==> src/rtl/alu_sequencer.sv <==
// alu_sequencer: multi-cycle control sequencer for the 32-bit ALU datapath.
// It accepts one operation, then steps the datapath through these phases:
// load Y, execute, write Z low (and Z high for MUL/DIV), then done.
// Every strobe is a register, so the strobes have no path from start or opcode.
module alu_sequencer #(
    parameter int MUL_CYCLES = 4,
    parameter int DIV_CYCLES = 34
) (
    input  logic        clock,
    input  logic        clear,
    input  logic        start,
    input  logic [3:0]  opcode,
    output logic        ready,
    output logic        done,
    output logic        err,
    output logic        RAout,
    output logic        RBout,
    output logic        Yin,
    output logic        Zin,
    output logic [12:0] alu_sel,
    output logic        ZLOout,
    output logic        ZHIout,
    output logic        Rzin,
    output logic        LOin,
    output logic        HIin
);

    // The counter only has to hold the longest execute length minus one.
    localparam int MAX_CYCLES = (MUL_CYCLES > DIV_CYCLES) ? MUL_CYCLES : DIV_CYCLES;
    localparam int CW = (MAX_CYCLES > 2) ? $clog2(MAX_CYCLES) : 1;
    localparam logic [CW-1:0] MUL_LAST = CW'(MUL_CYCLES - 1);
    localparam logic [CW-1:0] DIV_LAST = CW'(DIV_CYCLES - 1);
    localparam logic [3:0] OP_MUL = 4'd6;
    localparam logic [3:0] OP_DIV = 4'd7;
    localparam logic [3:0] OP_MAX = 4'd12;

    typedef enum logic [2:0] {
        IDLE,
        LDY,
        EXEC,
        WLO,
        WHI,
        DONE,
        ERR
    } state_t;

    state_t        state;
    logic [CW-1:0] count;
    logic [3:0]    op;

    logic          multi_word;
    logic [CW-1:0] exec_last;
    logic [12:0]   op_onehot;

    // Derive the properties of the latched operation: its result width, its execute length and its ALU select bit.
    always_comb begin
        multi_word = (op == OP_MUL) || (op == OP_DIV);
        exec_last  = '0;
        if (op == OP_MUL) begin
            exec_last = MUL_LAST;
        end else if (op == OP_DIV) begin
            exec_last = DIV_LAST;
        end
        op_onehot = 13'd1 << op;
    end

    // Update the sequencer state and register, in the same edge, the strobes for the state being entered.
    always_ff @(posedge clock or negedge clear) begin
        if (!clear) begin
            state   <= IDLE;
            count   <= '0;
            op      <= '0;
            ready   <= 1'b1;
            done    <= 1'b0;
            err     <= 1'b0;
            RAout   <= 1'b0;
            RBout   <= 1'b0;
            Yin     <= 1'b0;
            Zin     <= 1'b0;
            alu_sel <= '0;
            ZLOout  <= 1'b0;
            ZHIout  <= 1'b0;
            Rzin    <= 1'b0;
            LOin    <= 1'b0;
            HIin    <= 1'b0;
        end else begin
            ready   <= 1'b0;
            done    <= 1'b0;
            err     <= 1'b0;
            RAout   <= 1'b0;
            RBout   <= 1'b0;
            Yin     <= 1'b0;
            Zin     <= 1'b0;
            alu_sel <= '0;
            ZLOout  <= 1'b0;
            ZHIout  <= 1'b0;
            Rzin    <= 1'b0;
            LOin    <= 1'b0;
            HIin    <= 1'b0;
            case (state)
                IDLE: begin
                    if (start && (opcode <= OP_MAX)) begin
                        op    <= opcode;
                        state <= LDY;
                        RAout <= 1'b1;
                        Yin   <= 1'b1;
                    end else if (start) begin
                        state <= ERR;
                        err   <= 1'b1;
                    end else begin
                        ready <= 1'b1;
                    end
                end
                LDY: begin
                    state   <= EXEC;
                    count   <= exec_last;
                    RBout   <= 1'b1;
                    alu_sel <= op_onehot;
                    Zin     <= (exec_last == '0);
                end
                EXEC: begin
                    if (count == '0) begin
                        state  <= WLO;
                        ZLOout <= 1'b1;
                        Rzin   <= !multi_word;
                        LOin   <= multi_word;
                    end else begin
                        count   <= count - 1'b1;
                        RBout   <= 1'b1;
                        alu_sel <= op_onehot;
                        Zin     <= (count == CW'(1));
                    end
                end
                WLO: begin
                    if (multi_word) begin
                        state  <= WHI;
                        ZHIout <= 1'b1;
                        HIin   <= 1'b1;
                    end else begin
                        state <= DONE;
                        done  <= 1'b1;
                    end
                end
                WHI: begin
                    state <= DONE;
                    done  <= 1'b1;
                end
                DONE, ERR: begin
                    state <= IDLE;
                    ready <= 1'b1;
                end
                default: begin
                    state <= IDLE;
                    ready <= 1'b1;
                end
            endcase
        end
    end

endmodule

==> config.mk <==
export PLATFORM = asap7
export DESIGN_NAME = alu_sequencer
export DESIGN_NICKNAME = d
export VERILOG_FILES = /design/src/rtl/alu_sequencer.sv
export SDC_FILE = /design/constraint.sdc
export NUM_CORES = 1
export LEC_CHECK = 0
export ABC_AREA = 1
export BUFFER_PORTS_ARGS = -buffer_cell BUFx4_ASAP7_75t_R
export CAP_MARGIN = 10
export CORE_AREA = 2 2 9 9.2
export CORNER = BC
export DETAILED_ROUTE_END_ITERATION = 8
export DIE_AREA = 0 0 11 11.2
export GPL_TIMING_DRIVEN = 1
export PLACE_DENSITY = 0.82
export RECOVER_POWER = 25
export SYNTH_ARGS = -nofsm -noshare
export SYNTH_HDL_FRONTEND = slang
export SYNTH_SLANG_ARGS = --single-unit
==> constraint.sdc <==
# times in ps, capacitances in fF
create_clock -name clock -period 400 [get_ports clock]
set_clock_uncertainty 15 [all_clocks]
set_input_delay 20 -clock clock [delete_from_list [all_inputs] [get_ports clock]]
set_output_delay 20 -clock clock [all_outputs]
set_load 0.5 [all_outputs]
==> impl_results.md, run 1 <==
* Status: finished, final reports clean
* Capture point of the worst path: alu_sel[4]
* Htree depth at 2
* Drt pass-1 iters at 4
* CP startpoint: count[0]
* R2R cell count at 4
* Post-Place Worst Slack at 167 ps
* Fin crit share at 59.5%
* Remaining DRCs at 0
* Overflow after GRT at 0
* Clk buf depth at 2
* Hold WC Path Type: in -> reg
* Synth warn at 1
* Average wire per standard cell at 1.40 µm
* WS Path Type: reg -> reg
* Non-Filler Instances at 324
* Post-Syn Area per Cell at 0.144 µm²
* Most frequent cells in the layout: 37 x INVx1, 36 x DFFASRHQNx1, 36 x TIEHIx1
* Port Buffers at 31
* Clk sink count at 36
* Vias in the first global route at approximately 1700
* Worst vdd ir at 4150 µV
* Slowest Stage Delay on Critical Path at 65 ps
* Post-CTS setup buffer count at 0
* Fmax at 4200 MHz
* Worst slew pin tran at 125 ps
* CTS tree: done
* CP startpoint kind: flip-flop
* First-pass GRT wire length at 777 µm
* Die Y at about 11 µm
* Detail Route Antenna Nets at 0
* Cts hold-fix bufs at 11
* P per Cell Area at 19500 nW/µm²
* DR vias at 1738
* Max-capacitance violation count at 0
* Tot GR Track Use at 4.82%
* Detail Placement HPWL at 354 µm
* Cts bufs inserted at 5
* # rows at 26
* Commonest non-fill, non-tap cell in the layout: INVx1
* Period minus WS final at 238 ps
* Starting DRC count in detailed routing at 26
* Max-slew headroom at 60.9%
* Placed cells at 305
* Vias per cell at 5.36
* Number of distinct library cells after synthesis at 26
* I/O pin cnt at 32
* Final Power at 0.000681 W
* Clk pin slew, worst setup/hold paths at 25 ps
* Setup TNS at 0 ps
* Worst R2R Start: count[0]
* R2r endpoint: alu_sel[4]
* Initial Utilization at slightly below 60%
* Critical-path top delay cell: DFFASRHQNx1
* Post-cts resize count at 0
* Worst-skew pair later-pin latency at 39 ps
* Share of cells above drive strength 1 at 32.7%
* Largest net degree at the start of global routing at 37
* Fin. Hold Viols at 0
* Worst path cell trace: NAND2x2 > NOR3x2 > OAI21x1 > AND3x2
* Reg-to-reg slack, setup at 162 ps
* Post-synthesis register bit count at 36
* Syn Inst Count at 195
* Unrepaired setup endpoints after global routing: no
* Leakage power at 16.6 nW
* Core Region at 48.5 µm²
* Chip width at 11 µm
* DIE AREA at 123 µm²
* Arrival time worst endpoint at around 250 ps
* Root buf cell: BUFx2
* Total routed wirelength at 453 µm
* Req. time, crit path at 411 ps
* Antenna Cells at 0
* Layout Nets at 278
* Area grow syn2layout at 24.5%
* Fin worst setup slack at 162 ps
* Register area share after synthesis at 48.6%
* Crit end category: flip-flop
* Worst Path Max Fanout at 20
* RePlAce Congestion at 0.522
* Synthesized area at 28.1 µm²
* Fin. max-slew vios at 0
* Final setup violation count at 0
per-stage QoR:
stage | utilization (%) | instance area, µm² | hold slack, ps
6_report | 72.1 | 35.0 | 2.46
5_1_grt | 72.1 | 35.0 | 0.634
4_1_cts | 72.1 | 35.0 | 1.50
3_5_place_dp | 68.9 | 33.4 | 18.2
3_3_place_gp | 68.9 | 33.4 | 18.5
2_1_floorplan | - | 29.6 | -20.8
state kept, by name (all words and copies together) (netlist names):
signal	flops
HIin	1
LOin	1
RBout	1
Rzin	1
Yin	1
ZLOout	1
Zin	1
alu_sel	13
count	6
done	1
err	1
op	4
ready	1
state	3
worst min path at each step:
stage,start,endpoint,slack [ps],depth (start not counted)
floorplan,clear,ready,-21,0
global placement,clear,count[1],19,1
detailed placement,clear,Zin,18,1
CTS,start,Yin,1,4
global route,start,Yin,0.6,4
finish,start,Yin,2,4
routing by layer:
metal  up-vias  GRT usage, %  routed length [µm]
M1         700             -                   -
M2         939          9.71                 168
M3          77          9.98                 230
M4          22          2.00                  36
M5           0          1.76                  18
M6           0             0                   0
M7           -             0                   0
cells in the mapped netlist:
cell type | n | share of area, %
AND2x2 | 6 | 1.9
AND3x1 | 7 | 2.2
AND3x2 | 10 | 3.6
AND3x4 | 4 | 2.9
AND4x1 | 1 | 0.36
AO21x1 | 4 | 1.2
AO32x1 | 1 | 0.42
AOI21x1 | 7 | 2.9
AOI22x1 | 1 | 0.52
BUFx2 | 4 | 1.0
BUFx6f | 4 | 2.1
DFFASRHQNx1 | 36 | 49
INVx1 | 37 | 5.8
INVx2 | 5 | 1.0
INVx3 | 1 | 0.26
INVx6 | 1 | 0.42
NAND2x1 | 25 | 7.8
NAND2x2 | 4 | 2.1
NAND3x2 | 1 | 1.0
NOR2x1 | 17 | 5.3
NOR2x2 | 4 | 2.1
NOR3x2 | 1 | 1.0
OA211x2 | 1 | 0.42
OA21x2 | 1 | 0.36
OAI21x1 | 11 | 4.6
TIEHIx1 | 1 | 0.16
cell families after synthesis:
family / after synthesis / synth area share, %
simple gates: 80 / 30.3
other cells: 1 / 0.156
buf+inv: 52 / 10.6
compound gates: 26 / 10.4
flops: 36 / 48.6
critical path: cells and delay by family (launching register included):
family	cells	cell delay, ps
and+or+nand+nor	3	82
DFF	1	65
AOI/OAI and AO/OA	1	57
final cells by class:
class,count,area (µm²)
Sequential cell,36,13.6
Tap cell,52,1.52
Timing Repair Buffer,42,3.97
Multi-Input combinational cell,106,11.4
Tie cell,36,1.57
Clock inverter,1,0.0729
Inverter,44,2.10
Clock buffer,7,0.671
Fill cell,257,13.5
power by group:
part / switching, W / internal, W
clock network: 0.0000453 / 0.0000382
logic: 0.000229 / 0.000148
registers: 0.0000544 / 0.000165
(Power assumes the default switching activity.)
==> run 2: changes to the inputs <==
--- a/config.mk
+++ b/config.mk
@@ -8,12 +8,12 @@
 export ABC_AREA = 1
 export BUFFER_PORTS_ARGS = -buffer_cell BUFx4_ASAP7_75t_R
 export CAP_MARGIN = 10
-export CORE_AREA = 2 2 9 9.2
+export CORE_AREA = 2 2 9.2 9.4
 export CORNER = BC
 export DETAILED_ROUTE_END_ITERATION = 8
-export DIE_AREA = 0 0 11 11.2
+export DIE_AREA = 0 0 11.2 11.4
 export GPL_TIMING_DRIVEN = 1
-export PLACE_DENSITY = 0.82
+export PLACE_DENSITY = 0.79
 export RECOVER_POWER = 25
 export SYNTH_ARGS = -nofsm -noshare
 export SYNTH_HDL_FRONTEND = slang
==> constraint.sdc (replaced) <==
# times in ps, capacitances in fF
create_clock -name clock -period 230 [get_ports clock]
set_clock_uncertainty 15 [all_clocks]
set_input_delay 11.5 -clock clock [delete_from_list [all_inputs] [get_ports clock]]
set_output_delay 11.5 -clock clock [all_outputs]
set_load 0.5 [all_outputs]
==> impl_results.md, run 2 (synthesized netlist as in run 1, its figures left out) <==
* Status: complete, but fails checks
* Failing checks: hold timing
* Average wire per standard cell at 1.34 µm
* Fin. max-slew vios at 0
* Detail Placement HPWL at 346 µm
* Commonest non-fill, non-tap cell in the layout: INVx1
* Arrival time worst endpoint at between 200 and 250 ps
* Unrepaired setup endpoints after global routing: no
* Port Buffers at 31
* Total routed wirelength at approximately 450 µm
* Worst-skew pair later-pin latency at 39 ps
* Critical-path top delay cell: DFFASRHQNx1
* Core Region at 50.0 µm²
* Fmax at about 4900 MHz
* P per Cell Area at 34500 nW/µm²
* First-pass GRT wire length at 760 µm
* DR vias at 1753
* Reg area at about 14 µm²
* Root buf cell: BUFx2
* Reg-to-reg slack, setup at 26 ps
* Post-CTS setup buffer count at 0
* Max-capacitance violation count at 0
* M2 WL at 162 µm
* Die Y at 11.4 µm
* I/O pin cnt at 32
* Htree depth at 2
* Largest net degree at the start of global routing at 37
* Drt pass-1 iters at 2
* Fill cells at between 200 and 250
* Crit end category: flip-flop
* Multi-input logic area at between 10 and 15 µm²
* Placed cells at 310
* Cts bufs inserted at 5
* Area grow syn2layout at 27.6%
* Fin crit share at 88.5%
* Most frequent cells in the layout: 37 x INVx1, 36 x DFFASRHQNx1, 36 x TIEHIx1
* Antenna Cells at 0
* Starting DRC count in detailed routing at between 80 and 90
* RePlAce Congestion at between 0.5 and 0.6
* Worst Path Max Fanout at 10
* Overflow after GRT at 0
* CTS tree: done
* Share of cells above drive strength 1 at 35.1%
* # rows at 26
* WL M3 at 226 µm
* Vias in the first global route at around 1600
* Max reg flops at 13
* R2r endpoint: count[0]
* Worst path cell trace: NAND3x2 > INVx6 > AOI21x1 > NOR2x2 > NOR2x2
* Clk buf depth at 2
* Worst vdd ir at 8040 µV
* Clk pin slew, worst setup/hold paths at around 27 ps
* CP startpoint kind: flip-flop
* Initial Utilization at 56.1%
* Largest Register: alu_sel
* DIE AREA at 128 µm²
* Final setup violation count at 0
* Worst slew pin tran at between 100 and 150 ps
* Detail Route Antenna Nets at 0
* R2R cell count at 5
* Biggest regs: alu_sel x13, count x6, op x4
* WS Path Type: reg -> reg
* Worst hold slack at -3.18 ps
* Slowest Stage Delay on Critical Path at 66 ps
* Hold WC Path Type: in -> async
* Non-Filler Instances at 334
* Chip width at 11.2 µm
* Period minus WS final at a little over 200 ps
* CP dominant cell by count: NOR2x2
* Setup TNS at 0 ps
* Tot GR Track Use at 4.50%
* Fin. Hold Viols at 2
* Req. time, crit path at 241 ps
* M4 Wirelength at approximately 45 µm
* Remaining DRCs at 0
* Layout Nets at 288
* Worst R2R Start: state[0]
* Max-slew headroom at 61.9%
* Leakage power at 17.3 nW
* Clk sink count at 36
* Vias per cell at 5.25
-- run 2: how the worst max path moves through the flow --
stage | from | endpoint | slack (ps) | cells after the start
CTS | state[0] | count[0] | 28 | 5
global route | state[0] | count[0] | 22 | 5
detailed placement | state[0] | count[4] | 32 | 5
floorplan | state[0] | count[0] | 41 | 5
finish | state[0] | count[0] | 26 | 5
global placement | state[0] | count[0] | 34 | 5
-- run 2: cell type report --
type                       count  share of cell area, %
timing repair buffer          52                   13.5
clock buffer                   6                   1.67
inverter                      44                   5.86
tap                           52                   4.23
sequential                    36                   38.1
clock inverter                 2                  0.447
multi-input combinational    106                   31.9
tie                           36                   4.39
-- run 2: per-stage QoR --
stage / cell area (µm²) / total power (W) / util (%) / hold slack [ps] / worst slack, ps
global route: 35.9 / 0.00129 / 71.6 / 0.747 / 21.9
CTS: 35.9 / 0.00124 / 71.6 / 1.97 / 27.8
floorplan: 29.6 / 0.000982 / - / -29.3 / 40.7
detailed placement: 33.9 / 0.00108 / 67.8 / 9.66 / 32.5
finish: 35.9 / 0.00124 / 71.6 / -3.18 / 26.3
global placement: 33.9 / 0.00107 / 67.8 / 9.13 / 34.0
-- run 2: per-layer routing --
| metal | vias up | global-route usage (%) | part of all wire [%] |
|---|---|---|---|
| M2 | 947 | 9.66 | 36 |
| M4 | 15 | 2.24 | 10 |
| M6 | 0 | 0 | 0 |
| M1 | 720 | - | - |
| M3 | 71 | 8.67 | 50 |
| M7 | - | 0 | 0 |
| M5 | 0 | 1.47 | 3.1 |
-- run 2: timing repair --
action,4_1_cts,5_1_grt
gates resized for setup,0,0
hold buffers,16,0
endpoints found under the hold margin,46,0
-- run 2: power by group --
group	switching [W]	total, W	internal, W
Combinational	0.000434	0.000731	0.000297
Clock	0.0000837	0.000148	0.0000640
Sequential	0.0000726	0.000359	0.000287
Total	0.000591	0.00124	0.000647
-- run 2: worst max-delay path, delay by kind of cell (launching register included) --
family,cells,cell delay (ps)
AND/OR/NAND/NOR,3,64
flip-flops,1,66
buffers and inverters,1,15
AO/OA/AOI/OAI,1,26
==> run 3: changes to the inputs <==
==> constraint.sdc (replaced) <==
# times in ps, capacitances in fF
create_clock -name clock -period 190 [get_ports clock]
set_clock_uncertainty 15 [all_clocks]
set_input_delay 9.5 -clock clock [delete_from_list [all_inputs] [get_ports clock]]
set_output_delay 9.5 -clock clock [all_outputs]
set_load 0.5 [all_outputs]
==> impl_results.md, run 3 (synthesized netlist as in run 1, its figures left out) <==
* Biggest regs: alu_sel x13, count x6, op x4
* Area grow syn2layout at 31.7%
* Tot GR Track Use at about 4.6%
* Average wire per standard cell at 1.37 µm
* Antenna Cells at 0
* Largest Register: alu_sel
* Period minus WS final at roughly 190 ps
* DIE AREA at 128 µm²
* First-pass GRT wire length at around 800 µm
* Total routed wirelength at about 480 µm
* Detail Placement HPWL at ~360 µm
* Arrival time worst endpoint at 196 ps
* Port Buffers at 31
* Max-capacitance violation count at 0
* Final setup violation count at 0
* WL M3 at 232 µm
* I/O pin cnt at 32
* Core Region at ~50 µm²
* Fmax at 5360 MHz
* Cts bufs inserted at 5
* Crit end category: flip-flop
* M4 Wirelength at about 41 µm
* Worst slew pin tran at 116 ps
* Fin crit share at a little over nine tenths
* Unrepaired setup endpoints after global routing: yes
* Post-Place Worst Slack at 6.32 ps
* Detail Route Antenna Nets at 0
* Most frequent cells in the layout: 37 x INVx1, 36 x DFFASRHQNx1, 36 x TIEHIx1
* Htree depth at 2
* Worst vdd ir at between 8000 and 9000 µV
* Largest net degree at the start of global routing at 37
* Layout Nets at ~300
* Clk sink count at 36
* Fin. max-slew vios at 0
* Hold WC Path Type: in -> async
* Placed cells at 316
* Fin. Hold Viols at 0
* Clk buf depth at 2
* WS Path Type: reg -> reg
* M2 WL at about 180 µm
* Final instance area at 37.0 µm²
* Starting DRC count in detailed routing at 41
* Die Y at 11.4 µm
* Vias per cell at 5.24
* Chip width at 11.2 µm
* Status: finished, final reports clean
* Clk pin slew, worst setup/hold paths at roughly 24 ps
* Max reg flops at 13
* Max-slew headroom at 63.9%
* Non-Filler Instances at 347
* Worst-skew pair later-pin latency at 38 ps
* RePlAce Congestion at approximately 0.53
* CTS tree: done
* Commonest non-fill, non-tap cell in the layout: INVx1
* P per Cell Area at 42600 nW/µm²
* Drt pass-1 iters at 2
* Worst Path Max Fanout at 5
* Root buf cell: BUFx2
* Req. time, crit path at approximately 200 ps
* CP startpoint kind: flip-flop
* Fin worst setup slack at 3.52 ps
* # rows at 26
* Share of cells above drive strength 1 at 38.0%
* Leakage power at ~18 nW
* Remaining DRCs at 0
* Vias in the first global route at approximately 1700
* Initial Utilization at 56.1%
* DR vias at 1819
* Overflow after GRT at 0
* Placed cell area at 34.5 µm²
==> run 3: stage by stage <==
stage	utilization, %	hold WS [ps]	setup TNS [ps]	total power [W]
after detailed placement	68.9	7.32	0	0.00134
after floorplan	-	-31.3	0	0.00119
after CTS	72.5	1.19	0	0.00151
final	73.9	0.323	0	0.00157
after global placement	68.9	7.49	0	0.00134
after global routing	73.9	2.15	-4.08	0.00164
==> run 3: worst max-delay path, cell delays in order, from the launching register on <==
cell	delay [ps]
DFFASRHQNx1	54
NAND2x2	17
BUFx3	18
NOR2x2	10
NAND2x2	9
AOI21x1	25
NOR2x2	16
NOR2x2	8
==> run 3: final timing paths <==
| check | startpoint | to | slack [ps] | cells past startpoint |
|---|---|---|---|---|
| hold reg to reg | state[0] | HIin | 35 | 2 |
| hold / removal | clear | Yin | 0.3 | 3 |
| max in group asynchronous | clear | ready | 112 | 3 |
| setup reg to reg | count[2] | count[0] | 4 | 7 |
| setup / recovery | count[2] | count[0] | 4 | 7 |
| min in group clock | start | Yin | 6 | 5 |
==> run 3: layer usage <==
layer | vias up | part of all wire [%] | GRT usage (%)
M4 | 19 | 8.6 | 2.24
M3 | 82 | 49 | 8.74
M6 | 0 | 0 | 0
M7 | - | 0 | 0
M2 | 971 | 39 | 10.3
M1 | 747 | - | -
M5 | 0 | 3.2 | 1.47
==> run 3: final cells by class <==
class                   instances  area (µm²)
tie cells                      36        1.57
multi-input cells             106        11.4
fillers                       242        13.0
well taps                      52        1.52
inverters                      44        2.10
flip-flops and latches         36        13.6
repair buffers                 66        6.05
clock buffers                   7       0.671
==> run 3: repair_timing <==
action,CTS,global route
hold buffers,16,0
setup endpoints to repair,0,17
gates resized for setup,0,1
setup buffers,0,7
hold endpoints to repair,46,0
==> run 3: report_power, final <==
group / internal (W) / switching [W] / total, W / leakage [nW]
Sequential: 0.000347 / 0.0000625 / 0.000409 / 3.79
Clock: 0.0000776 / 0.0000885 / 0.000166 / 0.489
Combinational: 0.000428 / 0.000571 / 0.000999 / 14.2
Total: 0.000852 / 0.000722 / 0.00157 / 18.5
